<file path="config.mk">
export PLATFORM = ihp-sg13g2
export DESIGN_NAME = motoro3_hall_step_decoder_flat
export DESIGN_NICKNAME = d
export VERILOG_FILES = /design/src/rtl/motoro3_hall_step_decoder_if.sv /design/src/rtl/motoro3_hall_step_decoder.sv /design/src/flat_wrapper.sv
export SDC_FILE = /design/constraint.sdc
export NUM_CORES = 1
export LEC_CHECK = 0
export ABC_AREA = 1
export CORE_MARGIN = 25
export CORE_UTILIZATION = 48
export DETAILED_ROUTE_END_ITERATION = 7
export DONT_BUFFER_PORTS = 1
export PLACE_DENSITY_LB_ADDON = 0.2
export SLEW_MARGIN = 20
export SYNTH_ARGS = -nofsm -noshare
export SYNTH_HDL_FRONTEND = slang
export SYNTH_SLANG_ARGS = --single-unit
</file>
<file path="constraint.sdc">
create_clock -name clk -period 2.1 [get_ports clk]
set_input_delay 0.105 -clock clk [delete_from_list [all_inputs] [get_ports clk]]
set_output_delay 0.105 -clock clk [all_outputs]
set_load 0.01 [all_outputs]
</file>
<file path="src/rtl/motoro3_hall_step_decoder_if.sv">
// Hall decoder signal bundle: raw Hall inputs in, decoded step/direction/speed and fault flags out.
// The decoder uses the slave modport and the Hall source/consumer uses the master modport.
interface motoro3_hall_step_decoder_if #(
  parameter int CNT_W = 25
);
  logic [2:0]       hallIn;
  logic [3:0]       hsStep;
  logic             hsStepValid;
  logic             hsStepPulse;
  logic             hsDirRev;
  logic [CNT_W-1:0] hsPeriod;
  logic             hsPeriodValid;
  logic             hsStall;
  logic             hsHallErr;
  logic             hsSkipErr;

  modport slave (
    input  hallIn,
    output hsStep, hsStepValid, hsStepPulse, hsDirRev,
    output hsPeriod, hsPeriodValid, hsStall, hsHallErr, hsSkipErr
  );

  modport master (
    output hallIn,
    input  hsStep, hsStepValid, hsStepPulse, hsDirRev,
    input  hsPeriod, hsPeriodValid, hsStall, hsHallErr, hsSkipErr
  );
endinterface

</file>
<file path="src/rtl/motoro3_hall_step_decoder.sv">
// Hall sensor decoder: synchronizes and debounces {C,B,A}, maps codes to the 6-step index,
// tracks direction, measures step period and flags stall / invalid code / skipped step.
module motoro3_hall_step_decoder #(
  parameter int               DEBOUNCE    = 16,
  parameter int               CNT_W       = 25,
  parameter logic [CNT_W-1:0] STALL_LIMIT = CNT_W'(10000000)
) (
  input  logic                          clk,
  input  logic                          nRst,
  motoro3_hall_step_decoder_if.slave    hs
);

  localparam int               RUN_W   = $clog2(DEBOUNCE + 1);
  localparam logic [RUN_W-1:0] RUN_ACC = RUN_W'(DEBOUNCE - 1);
  localparam logic [RUN_W-1:0] RUN_MAX = RUN_W'(DEBOUNCE);

  typedef enum logic [1:0] {ST_INIT, ST_ACQ, ST_RUN} state_t;

  function automatic logic code_ok(input logic [2:0] c);
    return (c != 3'b000) && (c != 3'b111);
  endfunction

  function automatic logic [3:0] hall_decode(input logic [2:0] c);
    case (c)
      3'b001:  return 4'd0;
      3'b011:  return 4'd1;
      3'b010:  return 4'd2;
      3'b110:  return 4'd3;
      3'b100:  return 4'd4;
      3'b101:  return 4'd5;
      default: return 4'd0;
    endcase
  endfunction

  // (new - old) mod 6: 1 is a forward step, 5 a reverse step, anything else a skip
  function automatic logic [3:0] step_delta(input logic [3:0] new_s, input logic [3:0] old_s);
    logic [3:0] d;
    d = new_s + 4'd6 - old_s;
    if (d >= 4'd6) d = d - 4'd6;
    return d;
  endfunction

  logic [2:0]       sync1_q, sync1_d, sync2_q, sync2_d;
  logic [1:0]       sync_vld_q, sync_vld_d;
  logic [2:0]       cand_q, cand_d;
  logic [RUN_W-1:0] run_q, run_d;
  logic [2:0]       last_code_q, last_code_d;
  logic             last_vld_q, last_vld_d;
  logic             acc_q, acc_d;
  logic [2:0]       acc_code_q, acc_code_d;

  state_t           state_q, state_d;
  logic [CNT_W-1:0] per_cnt_q, per_cnt_d;
  logic [3:0]       step_q, step_d;
  logic             step_vld_q, step_vld_d;
  logic             pulse_q, pulse_d;
  logic             dir_q, dir_d;
  logic [CNT_W-1:0] period_q, period_d;
  logic             per_vld_q, per_vld_d;
  logic             stall_q, stall_d;
  logic             herr_q, herr_d;
  logic             skip_q, skip_d;

  logic [3:0]       new_step;
  logic [3:0]       delta;

  // Synchronizer and debounce filter. The valid shift keeps the post-reset zeros of the
  // synchronizer from ever being treated as a Hall code.
  always_comb begin
    sync1_d     = hs.hallIn;
    sync2_d     = sync1_q;
    sync_vld_d  = {sync_vld_q[0], 1'b1};
    cand_d      = cand_q;
    run_d       = run_q;
    last_code_d = last_code_q;
    last_vld_d  = last_vld_q;
    acc_d       = 1'b0;
    acc_code_d  = acc_code_q;
    if (sync_vld_q[1]) begin
      if ((run_q == '0) || (sync2_q != cand_q)) begin
        cand_d = sync2_q;
        run_d  = RUN_W'(1);
      end else if (run_q == RUN_ACC) begin
        run_d = RUN_MAX;
        if (!last_vld_q || (sync2_q != last_code_q)) begin
          acc_d       = 1'b1;
          acc_code_d  = sync2_q;
          last_code_d = sync2_q;
          last_vld_d  = 1'b1;
        end
      end else if (run_q != RUN_MAX) begin
        run_d = run_q + RUN_W'(1);
      end
    end
  end

  // Step state machine; the period counter holds the cycle count since the last accepted step
  always_comb begin
    state_d    = state_q;
    step_d     = step_q;
    step_vld_d = step_vld_q;
    pulse_d    = 1'b0;
    dir_d      = dir_q;
    period_d   = period_q;
    per_vld_d  = 1'b0;
    stall_d    = stall_q;
    herr_d     = herr_q;
    skip_d     = 1'b0;
    new_step   = hall_decode(acc_code_q);
    delta      = step_delta(new_step, step_q);

    if (state_q == ST_INIT)            per_cnt_d = '0;
    else if (per_cnt_q != STALL_LIMIT) per_cnt_d = per_cnt_q + CNT_W'(1);
    else                               per_cnt_d = per_cnt_q;

    if (acc_q) begin
      if (!code_ok(acc_code_q)) begin
        herr_d     = 1'b1;
        step_vld_d = 1'b0;
        state_d    = ST_INIT;
        per_cnt_d  = '0;
      end else begin
        step_d     = new_step;
        step_vld_d = 1'b1;
        pulse_d    = 1'b1;
        herr_d     = 1'b0;
        stall_d    = 1'b0;
        per_cnt_d  = CNT_W'(1);
        if (state_q == ST_INIT) begin
          state_d = ST_ACQ;
        end else if ((delta == 4'd1) || (delta == 4'd5)) begin
          if ((state_q == ST_RUN) && ((delta == 4'd5) == dir_q)) begin
            period_d  = per_cnt_q;
            per_vld_d = 1'b1;
          end else begin
            dir_d   = (delta == 4'd5);
            state_d = (state_q == ST_RUN) ? ST_ACQ : ST_RUN;
          end
        end else begin
          skip_d  = 1'b1;
          state_d = ST_ACQ;
        end
      end
    end else if ((state_q != ST_INIT) && (per_cnt_q == STALL_LIMIT) && !stall_q) begin
      stall_d = 1'b1;
      state_d = ST_ACQ;
    end
  end

  always_ff @(posedge clk) begin
    if (!nRst) begin
      sync1_q     <= '0;
      sync2_q     <= '0;
      sync_vld_q  <= '0;
      cand_q      <= '0;
      run_q       <= '0;
      last_code_q <= '0;
      last_vld_q  <= 1'b0;
      acc_q       <= 1'b0;
      acc_code_q  <= '0;
      state_q     <= ST_INIT;
      per_cnt_q   <= '0;
      step_q      <= '0;
      step_vld_q  <= 1'b0;
      pulse_q     <= 1'b0;
      dir_q       <= 1'b0;
      period_q    <= '0;
      per_vld_q   <= 1'b0;
      stall_q     <= 1'b0;
      herr_q      <= 1'b0;
      skip_q      <= 1'b0;
    end else begin
      sync1_q     <= sync1_d;
      sync2_q     <= sync2_d;
      sync_vld_q  <= sync_vld_d;
      cand_q      <= cand_d;
      run_q       <= run_d;
      last_code_q <= last_code_d;
      last_vld_q  <= last_vld_d;
      acc_q       <= acc_d;
      acc_code_q  <= acc_code_d;
      state_q     <= state_d;
      per_cnt_q   <= per_cnt_d;
      step_q      <= step_d;
      step_vld_q  <= step_vld_d;
      pulse_q     <= pulse_d;
      dir_q       <= dir_d;
      period_q    <= period_d;
      per_vld_q   <= per_vld_d;
      stall_q     <= stall_d;
      herr_q      <= herr_d;
      skip_q      <= skip_d;
    end
  end

  assign hs.hsStep        = step_q;
  assign hs.hsStepValid   = step_vld_q;
  assign hs.hsStepPulse   = pulse_q;
  assign hs.hsDirRev      = dir_q;
  assign hs.hsPeriod      = period_q;
  assign hs.hsPeriodValid = per_vld_q;
  assign hs.hsStall       = stall_q;
  assign hs.hsHallErr     = herr_q;
  assign hs.hsSkipErr     = skip_q;

endmodule
</file>
<file path="src/flat_wrapper.sv">
// flat-port wrapper written by rule: the top's interface ports become plain ports
module motoro3_hall_step_decoder_flat 
#(
  parameter int               DEBOUNCE    = 16,
  parameter int               CNT_W       = 25,
  parameter logic [CNT_W-1:0] STALL_LIMIT = CNT_W'(10000000)
)
  (clk, nRst, hs_hallIn, hs_hsStep, hs_hsStepValid, hs_hsStepPulse, hs_hsDirRev, hs_hsPeriod, hs_hsPeriodValid, hs_hsStall, hs_hsHallErr, hs_hsSkipErr);
  motoro3_hall_step_decoder_if #(.CNT_W(CNT_W)) hs_i ();
  input  logic clk;
  input  logic nRst;
  input wire logic [$bits(hs_i.hallIn)-1:0] hs_hallIn;
  output wire logic [$bits(hs_i.hsStep)-1:0] hs_hsStep;
  output wire logic [$bits(hs_i.hsStepValid)-1:0] hs_hsStepValid;
  output wire logic [$bits(hs_i.hsStepPulse)-1:0] hs_hsStepPulse;
  output wire logic [$bits(hs_i.hsDirRev)-1:0] hs_hsDirRev;
  output wire logic [$bits(hs_i.hsPeriod)-1:0] hs_hsPeriod;
  output wire logic [$bits(hs_i.hsPeriodValid)-1:0] hs_hsPeriodValid;
  output wire logic [$bits(hs_i.hsStall)-1:0] hs_hsStall;
  output wire logic [$bits(hs_i.hsHallErr)-1:0] hs_hsHallErr;
  output wire logic [$bits(hs_i.hsSkipErr)-1:0] hs_hsSkipErr;
  assign hs_i.hallIn = hs_hallIn;
  assign hs_hsStep = hs_i.hsStep;
  assign hs_hsStepValid = hs_i.hsStepValid;
  assign hs_hsStepPulse = hs_i.hsStepPulse;
  assign hs_hsDirRev = hs_i.hsDirRev;
  assign hs_hsPeriod = hs_i.hsPeriod;
  assign hs_hsPeriodValid = hs_i.hsPeriodValid;
  assign hs_hsStall = hs_i.hsStall;
  assign hs_hsHallErr = hs_i.hsHallErr;
  assign hs_hsSkipErr = hs_i.hsSkipErr;
  motoro3_hall_step_decoder #(.DEBOUNCE(DEBOUNCE), .CNT_W(CNT_W), .STALL_LIMIT(STALL_LIMIT)) u_core (.clk(clk), .nRst(nRst), .hs(hs_i));
endmodule
</file>
==> flow_summary.yaml, run 1 <==
worst_setup_path:
  reg2regPathDepth: 18
  crit_type: "flip-flop to flip-flop"
  reg2reg_to: "u_core.hs.hsPeriod[5]$_SDFFE_PN0P_"
  worstPathRequired_ns: 2.30
  end_kind: "flip-flop"
  cp-start-kind: "flip-flop"
  startpoint: "u_core.last_code_q[0]$_SDFFE_PN0P_"
  r2r-start: "u_core.last_code_q[0]$_SDFFE_PN0P_"
  worstPathArrival_ns: 2.09
  reg2reg_slack_ns: 0.22
  critPathMaxFanout: 8
clock_network:
  insertion_delay_ns: 0.33
  cts_max_level: 4
  cts_buffers: 17
  cts_buffer_depth: 2
  cts_tree: "done"
  path_clk_slew_ns: 0.04
  cts_root_buf: "buf_4"
  clock-sinks: 83
logic_synthesis:
  synth_mux_area_share_pct: 0
  synthSimpleGateAreaFrac_pct: 25.75
  ys.warnings.count: 1
  ys.flop_type: "dfrbpq_1"
  synth_xor_area_share_pct: 2.156
  ys_seq_area_share_pct: 54.91
  synth_cells: 477
  synth_comb_area_leader: "simple AND/OR/NAND/NOR gates"
  syn_area_per_cell_sq_um: 15.52
  synth_compound_area_share_pct: 8.895
  synth_area_sq_um: 7405
  synth-seq-cells: 83
  yosysUniqueCellTypes: 29
global_route:
  grt_overflow_total: 0
  grt_start_max_net_pins: 27
  grt_pass1_vias: 3223
  grt_first_pass_wirelength_microns: 19550
  antenna_found_initial: 0
  grt_usage_pct: 5.481
power:
  clkPwrFrac_pct: 31.3
  ir_drop_uv: 10900
  power_frac_seq_pct: 66.8
  switchingPower_uw: 467.8
  p_int_mw: 2.762
  power_density_nw_per_um2: 376.7
  p_sw_share_pct: 14.48
  p_leak_nw: 426.5
  combPwrFrac_pct: 2.0
min_path:
  hp-start: "hs_hallIn[2]"
  min_path_cells: 3
  hold_end: "u_core.sync1_q[2]$_SDFF_PN0_"
  min_path_type: "input port to flip-flop"
die:
  num_rows: 32
  die_h_microns: 174.2
  floorplan.initialDensity_pct: 49.62
  coreArea_sq_um: 14920
  die_w_microns: 174.2
  io_pins: 41
  taps: 0
  dieArea_sq_um: 30350
cells_and_area:
  regArea_sq_um: 4068
  fill_cells: 832
  fin_cells: 605
  drive_gt1_share_pct: 8.926
  multi_input_area_sq_um: 2758
  layout-area-overhead-vs-synth_pct: 15.78
  antennaDiodeCount: 0
  fin_area_sq_um: 8573
  layout.nets: 599
sta:
  finalHoldViolCount: 0
  finClkSkew_ns: 0.005398
  max_freq_mhz: 531.3
  drv_slew: 0
  slew_headroom_pct: 89.33
  tightestPinTransition_ns: 0.2676
  period_share_pct: 89.62
  period_needed_ns: 1.882
  setup_viol: 0
  holdWs_ns: 0.2263
  drv_fanout: 1
route:
  wirelength_microns: 12160
  wire_per_inst_microns: 20.09
  dr.pass1.iters: 4
  drtIter0Drc: 173
  drt.antenna.violating_nets: 0
  vias_per_cell: 5.251
  vias: 3177
  drc: 0
placed_design:
  place_congestion: 0.4766
  placedInstanceArea_sq_um: 7900
  placedCellCount: 559
  dp_hpwl_microns: 9296
  port_buffers: 0
status:
  status: "finished, violations left"
  violations: "max-fanout violations"
flow_run:
  drv_cap: 0
-- cell usage after synthesis, drive strengths merged, types with 7 or more instances --
cell type	number	share of area, %
nand4	7	1.0
o21ai	20	2.5
nand2	61	6.2
xnor2	11	2.2
nand3	30	3.7
nand2b	8	0.98
nor3	29	3.7
a21oi	49	6.1
dfrbpq	83	55
buf	15	2.9
nor2	79	8.4
inv	69	5.2
-- per-layer routing --
metal | up-vias | wire length (microns) | GRT usage [%]
Metal4 | 0 | 197 | 0
Metal2 | 1366 | 6223 | 12.98
Metal3 | 43 | 5735 | 9.318
Metal5 | - | 0 | 0
Metal1 | 1768 | - | -
-- sequential cells by signal (all words and copies together), names as in the netlist --
signal,flops
u_core.hs.hsHallErr,1
u_core.last_vld_q,1
u_core.hs.hsDirRev,1
u_core.state_q,2
u_core.sync1_q,3
u_core.sync2_q,3
u_core.hs.hsStall,1
u_core.sync_vld_q,2
u_core.hs.hsSkipErr,1
u_core.hs.hsStepPulse,1
u_core.per_cnt_q,25
u_core.hs.hsPeriodValid,1
u_core.cand_q,3
u_core.hs.hsPeriod,25
u_core.hs.hsStep,3
u_core.acc_q,1
u_core.hs.hsStepValid,1
u_core.run_q,5
u_core.last_code_q,3
-- worst max path at each step --
stage | endpoint | slack, ns
final | u_core.hs.hsPeriod[5]$_SDFFE_PN0P_ | 0.22
after global routing | u_core.per_cnt_q[18]$_SDFFE_PN0P_ | -0.01
after CTS | u_core.hs.hsPeriod[8]$_SDFFE_PN0P_ | 0.08
after detailed placement | u_core.hs.hsPeriod[8]$_SDFFE_PN0P_ | 0.09
after global placement | u_core.hs.hsPeriod[2]$_SDFFE_PN0P_ | 0.18
after floorplan | u_core.hs.hsPeriod[12]$_SDFFE_PN0P_ | 0.38
-- layout by cell type (no fill, tap or decap), types with 7 or more instances in the layout --
cell type   n
buf_1      19
nor3_1     26
nand2_1    56
xnor2_1    11
o21ai_1    20
a21oi_1    48
nor2_1     64
dfrbpq_1   82
buf_8      16
nand2b_1    8
tiehi      83
nand3_1    30
inv_1      80
nand4_1     7
nor2_2     15
-- layout make-up --
class,instances,share of cell area (%)
inverters,69,4.466
flip-flops and latches,83,47.45
clock inverters,13,0.8254
repair buffers,31,3.407
clock buffers,17,4.571
tie cells,84,7.111
multi-input cells,308,32.17
-- cells by family (layout without fill, tap and decap cells) --
kind of cell / after synthesis / count (layout)
simple gates: 226 / 226
buf+inv: 84 / 130
flops: 83 / 83
compound gates: 71 / 71
xor+xnor: 11 / 11
other cells: 2 / 84
-- worst max-delay path: stages, from the launching register on --
cell	delay [ns]
dfrbpq_1	0.23
inv_2	0.06
nand2_1	0.05
nand3_1	0.09
buf_4	0.10
nand2_2	0.04
nand2b_1	0.08
nand4_1	0.08
buf_1	0.09
nand3_1	0.09
nand2_1	0.05
nand3_1	0.13
nor3_2	0.17
nand2_2	0.08
buf_4	0.11
buf_2	0.13
nor2_2	0.06
a21oi_1	0.04
nor2_1	0.07
-- metrics by stage --
stage | setup TNS (ns) | total power [mW] | worst slack (ns) | utilization [%]
2_1_floorplan | 0 | 2.225 | 0.3817 | -
3_3_place_gp | 0 | 2.229 | 0.1826 | 52.94
3_5_place_dp | 0 | 2.230 | 0.08815 | 52.94
4_1_cts | 0 | 3.254 | 0.07655 | 56.48
5_1_grt | -0.03306 | 3.336 | -0.01178 | 57.45
6_report | 0 | 3.230 | 0.2179 | 57.45
-- repair_timing --
item / 4_1_cts / 5_1_grt
resized for setup: 0 / 10
hold endpoints to repair: 29 / 0
setup buffers: 0 / 8
endpoints found under the setup margin: 0 / 31
hold buffers: 4 / 0
-- power by group through the flow --
stage / Clock (mW) / Combinational, mW / Sequential, mW
after global placement: 0 / 0.0499 / 2.18
after CTS: 1.04 / 0.0599 / 2.16
after detailed placement: 0 / 0.0505 / 2.18
after floorplan: 0 / 0.0472 / 2.18
final: 1.01 / 0.0637 / 2.16
after global routing: 1.11 / 0.0744 / 2.16
No activity file was read; power rests on OpenSTA's default activity.
==> inputs of run 2 (changes only) <==
BUFFER_PORTS_ARGS = -buffer_cell sg13g2_buf_2   (was not set)
CORE_UTILIZATION = 34   (was 48)
DONT_BUFFER_PORTS = not set   (was 1)
PLACE_DENSITY_LB_ADDON = not set   (was 0.2)
==> run 2 against run 1 <==
The run still ends with max-fanout violations unresolved. Non-clock buffer count grew 44. Global-route usage shrank 0.82 points. Clock-buffer cell count is the same. Clock power grew 65%. Clock skew grew 0.0021 ns. Largest power group unchanged. Critical path depth is the same. Die area grew 29%. Setup slack lost 0.029 ns.
==> flow_summary.yaml, run 2 (synthesis results as in run 1) <==
status:
  status: "finished, violations left"
  violations: "max-fanout violations"
min_path:
  min_path_type: "input port to flip-flop"
clock_network:
  cts_tree: "done"
  cts_root_buf: "buf_8"
  path_clk_slew_ns: 0.03
  cts_max_level: 4
  insertion_delay_ns: 0.30
  clock-sinks: 83
  cts_buffer_depth: 2
  cts_buffers: 17
worst_setup_path:
  path_cells: "nand2_1 > nand2_1 > nand3_1 > buf_4 > nand2_2 > nand2b_1 > nand4_1 > buf_1 > nand3_1 > nand2_1 > nand3_1 > nor3_2 > nand2_2 > buf_4 > buf_2 > nor2_1 > a21oi_1 > nor2_2"
  cpMaxStageDelayCell: "dfrbpq_2"
  crit_type: "flip-flop to flip-flop"
  crit_buf_inv: 4
  cpPeakStageDelay_ns: 0.22
  critPathMaxFanout: 6
  worstPathRequired_ns: 2.27
  end_kind: "flip-flop"
  worstPathArrival_ns: 2.08
  cp-start-kind: "flip-flop"
  critical_path.top_delay_family: "simple AND/OR/NAND/NOR gates"
die:
  floorplan.initialDensity_pct: 35.10
  num_rows: 38
  die_h_microns: 197.6
  io_pins: 41
  taps: 0
  die_w_microns: 197.6
  dieArea_sq_um: 39040
  coreArea_sq_um: 21100
sta:
  finClkSkew_ns: 0.007519
  setup_viol: 0
  max_freq_mhz: 523.3
  slew_headroom_pct: 89.26
  drv_slew: 0
  period_needed_ns: 1.911
  period_share_pct: 90.99
  finalHoldViolCount: 0
  setup_ws_ns: 0.1892
  drv_fanout: 1
  tightestPinTransition_ns: 0.2694
cells_and_area:
  layout-area-overhead-vs-synth_pct: 25.70
  layout.nets: 643
  drive_gt1_share_pct: 14.48
  antennaDiodeCount: 0
  fill_cells: 1278
  layout_common_cells: "83 x tiehi, 80 x inv_1, 80 x dfrbpq_1"
  layout_commonest_cell: "tiehi"
  fin_cells: 649
placed_design:
  dp_hpwl_microns: 10150
  port_buffers: 39
  placedCellCount: 604
  place_congestion: 0.4970
  place_ws_ns: 0.08552
power:
  power_frac_seq_pct: 55.4
  p_leak_nw: 780.3
  power_density_nw_per_um2: 419.3
  p_sw_share_pct: 14.62
  combPwrFrac_pct: 1.7
  ir_drop_uv: 5861
  clkPwrFrac_pct: 42.9
  totalPowerFinal_mw: 3.902
  p_int_mw: 3.331
  switchingPower_uw: 570.5
route:
  drtIter0Drc: 160
  drc: 0
  vias: 3361
  dr_wl_metal3_microns: 5909
  drt.antenna.violating_nets: 0
  wire_per_inst_microns: 20.08
  route.metal4.wl_microns: 284
  metal2_length_microns: 6813
  dr.pass1.iters: 4
  wirelength_microns: 13030
  vias_per_cell: 5.179
global_route:
  grt_usage_pct: 4.656
  antenna_found_initial: 0
  grt_pass1_vias: 3460
  grt_overflow_total: 0
  grt_first_pass_wirelength_microns: 20960
  grt_start_max_net_pins: 17
flow_run:
  drv_cap: 0
[run 2: stage by stage]
stage               hold slack [ns]  cell area [sq um]   TNS, ns  utilization, %
CTS                         0.02351               9161         0           43.42
global route                0.02886               9308  -0.07842           44.12
global placement             0.2446               8292         0           39.30
finish                      0.03721               9308         0           44.12
detailed placement           0.2433               8292         0           39.30
floorplan                    0.1372               8000         0               -
[run 2: worst register-to-register path, stage by stage (launching register included)]
cell      delay [ns]
dfrbpq_2        0.22
nand2_1         0.06
nand2_1         0.04
nand3_1         0.09
buf_4           0.11
nand2_2         0.04
nand2b_1        0.09
nand4_1         0.09
buf_1           0.09
nand3_1         0.07
nand2_1         0.05
nand3_1         0.17
nor3_2          0.16
nand2_2         0.09
buf_4           0.11
buf_2           0.11
nor2_1          0.08
a21oi_1         0.06
nor2_2          0.05
[run 2: layout make-up]
type | count | area, sq um | area share [%]
sequential | 83 | 4072 | 43.74
multi-input combinational | 308 | 2758 | 29.63
clock buffer | 17 | 749.3 | 8.051
timing repair buffer | 75 | 665.9 | 7.154
tie | 84 | 609.6 | 6.550
inverter | 69 | 382.8 | 4.113
clock inverter | 13 | 70.76 | 0.7602
[run 2: worst paths after layout]
path                                 startpoint                                  end  slack [ns]  depth (start not counted)
min reg2reg        u_core.sync1_q[2]$_SDFF_PN0_         u_core.sync2_q[2]$_SDFF_PN0_        0.25                          2
max          u_core.last_code_q[1]$_SDFFE_PN0P_  u_core.hs.hsPeriod[24]$_SDFFE_PN0P_        0.19                         18
min                                        nRst   u_core.last_code_q[2]$_SDFFE_PN0P_        0.04                          3
max reg2reg  u_core.last_code_q[1]$_SDFFE_PN0P_  u_core.hs.hsPeriod[24]$_SDFFE_PN0P_        0.19                         18
[run 2: timing repair]
item	CTS	global route
hold endpoints to repair	3	0
setup buffers	0	13
endpoints found under the setup margin	0	30
hold buffers	3	0
gates resized for setup	0	10
[run 2: layer usage]
layer / GRT usage, % / share of wire (%)
Metal2: 11.19 / 52
Metal3: 7.713 / 45
Metal4: 0.09064 / 2.2
Metal5: 0 / 0.21
[run 2: power by group through the flow]
stage          Sequential (mW)  Clock (mW)  Combinational, mW
3_3_place_gp              2.18           0             0.0585
5_1_grt                   2.16        1.77             0.0784
2_1_floorplan             2.18           0             0.0472
6_report                  2.16        1.67             0.0675
4_1_cts                   2.16        1.70             0.0646
3_5_place_dp              2.18           0             0.0606
==> inputs of run 3 (changes only) <==
CELL_PAD_IN_SITES_DETAIL_PLACEMENT = 0   (was not set)
CELL_PAD_IN_SITES_GLOBAL_PLACEMENT = 1   (was not set)
PLACE_DENSITY_LB_ADDON = 0.1   (was not set)
==> run 3 against run 2 <==
The run still ends with max-fanout violations unresolved. Fmax grew 1.7%. Critical path depth down 2. Cell area is 0.58% lower. Critical path type unchanged. Highest routed layer is now Metal4.
==> flow_summary.yaml, run 3 (synthesis results as in run 1) <==
status:
  status: "finished, violations left"
  violations: "max-fanout violations"
cells_and_area:
  layout_common_cells: "83 x tiehi, 82 x dfrbpq_1, 80 x inv_1"
  layout-area-overhead-vs-synth_pct: 24.97
  fill_cells: 1334
  drive_gt1_share_pct: 13.16
  layout_commonest_cell: "tiehi"
  fin_util_pct: 43.86
  layout.nets: 640
  antennaDiodeCount: 0
  fin_cells: 646
route:
  route.metal4.wl_microns: 35
  metal2_length_microns: 6077
  vias_per_cell: 5.070
  drc: 0
  wirelength_microns: 12850
  vias: 3275
  dr_wl_metal3_microns: 6735
  drt.antenna.violating_nets: 0
  dr.pass1.iters: 4
  wire_per_inst_microns: 19.89
  drtIter0Drc: 135
die:
  io_pins: 41
  floorplan.initialDensity_pct: 35.10
  die_h_microns: 197.6
  die_w_microns: 197.6
  coreArea_sq_um: 21100
  num_rows: 38
  taps: 0
  dieArea_sq_um: 39040
placed_design:
  placedCellCount: 608
  port_buffers: 39
  dp_hpwl_microns: 10220
  place_congestion: 0.5077
clock_network:
  path_clk_slew_ns: 0.03
  cts_tree: "done"
  cts_root_buf: "buf_8"
  cts_buffer_depth: 2
  insertion_delay_ns: 0.29
  cts_buffers: 17
  cts_max_level: 4
  clock-sinks: 83
global_route:
  antenna_found_initial: 0
  grt_pass1_vias: 3520
  grt_first_pass_wirelength_microns: 20810
  grt_start_max_net_pins: 17
  grt_overflow_total: 0
  grt_usage_pct: 4.626
worst_setup_path:
  cpPeakStageDelay_ns: 0.24
  worstPathRequired_ns: 2.27
  cpMaxStageDelayCell: "dfrbpq_1"
  critical_path.top_delay_family: "simple AND/OR/NAND/NOR gates"
  r2r-start: "u_core.last_code_q[2]$_SDFFE_PN0P_"
  path_cells: "nand3_1 > nand3_1 > buf_4 > nand2_2 > xnor2_1 > nand2_1 > nand3_1 > nand2_1 > nand3_1 > nor3_2 > nand2_2 > buf_4 > buf_1 > nor2_2 > a21oi_1 > nor2_1"
  path_common_cell: "nand3_1"
  worstPathArrival_ns: 2.05
  startpoint: "u_core.last_code_q[2]$_SDFFE_PN0P_"
  cp-start-kind: "flip-flop"
  crit_buf_inv: 3
  end_kind: "flip-flop"
  crit_type: "flip-flop to flip-flop"
  critPathMaxFanout: 7
sta:
  finalHoldViolCount: 0
  period_share_pct: 89.48
  drv_slew: 0
  max_freq_mhz: 532.2
  drv_fanout: 1
  finClkSkew_ns: 0.003546
  period_needed_ns: 1.879
  setup_viol: 0
  tightestPinTransition_ns: 0.2711
  slew_headroom_pct: 89.19
  holdWs_ns: 0.09511
power:
  p_int_mw: 3.331
  switchingPower_uw: 574.7
  combPwrFrac_pct: 1.7
  p_leak_nw: 772.6
  ir_drop_uv: 7493
  power_frac_seq_pct: 55.3
  power_density_nw_per_um2: 422.2
  p_sw_share_pct: 14.71
  clkPwrFrac_pct: 43.0
min_path:
  min_path_type: "input port to flip-flop"
  hp-start: "nRst"
flow_run:
  drv_cap: 0
[run 3: cell types whose count changed in the layout (fill, tap and decap cells not counted), sizes merged]
cell  change
buf       -3
[run 3: power groups by stage]
stage	logic, mW	registers, mW	clock network [mW]
finish	0.0647	2.16	1.68
detailed placement	0.0605	2.18	0
CTS	0.0640	2.16	1.72
global route	0.0764	2.16	1.78
floorplan	0.0472	2.18	0
global placement	0.0602	2.18	0
[run 3: layout make-up]
type	instances	area (sq um)	area share [%]
flip-flops and latches	83	4068	43.96
repair buffers	72	636.9	6.882
tie cells	84	609.6	6.588
clock buffers	17	749.3	8.098
clock inverters	13	70.76	0.7647
inverters	69	382.8	4.137
multi-input cells	308	2736	29.57
[run 3: metal layers]
layer / up-vias / track usage, % / part of all wire, %
Metal5: - / 0 / 0
Metal4: 0 / 0 / 0.27
Metal3: 12 / 8.657 / 52
Metal2: 1413 / 9.937 / 47
Metal1: 1850 / - / -
[run 3: timing repair]
item / in CTS / in global routing
setup endpoints to repair: 0 / 26
resized for setup: 0 / 3
hold endpoints to repair: 3 / 0
hold buffers: 3 / 0
setup buffers: 0 / 5
[run 3: tightest hold or removal path, delay by kind of cell]
| family | cells | cell delay, ns |
|---|---|---|
| buffers and inverters | 2 | 0.17 |
| AND/OR/NAND/NOR | 1 | 0.08 |
[run 3: metrics by stage]
| step | setup WS (ns) | power, mW | setup TNS [ns] | instance area (sq um) |
|---|---|---|---|---|
| 6_report | 0.2210 | 3.906 | 0 | 9253 |
| 5_1_grt | -0.00006817 | 4.017 | -0.00006817 | 9253 |
| 4_1_cts | 0.1366 | 3.949 | 0 | 9195 |
| 3_5_place_dp | 0.1415 | 2.240 | 0 | 8326 |
| 3_3_place_gp | 0.1516 | 2.240 | 0 | 8326 |
| 2_1_floorplan | 0.3817 | 2.225 | 0 | 8000 |
[run 3: path summary, 6_finish.rpt]
kind,endpoint,slack [ns],depth (start not counted)
worst max-delay path,u_core.hs.hsPeriod[4]$_SDFFE_PN0P_,0.22,16
worst min-delay path,u_core.per_cnt_q[15]$_SDFFE_PN0P_,0.1,3
worst max register to register,u_core.hs.hsPeriod[4]$_SDFFE_PN0P_,0.22,16
worst min register to register,u_core.sync_vld_q[1]$_SDFF_PN0_,0.25,2
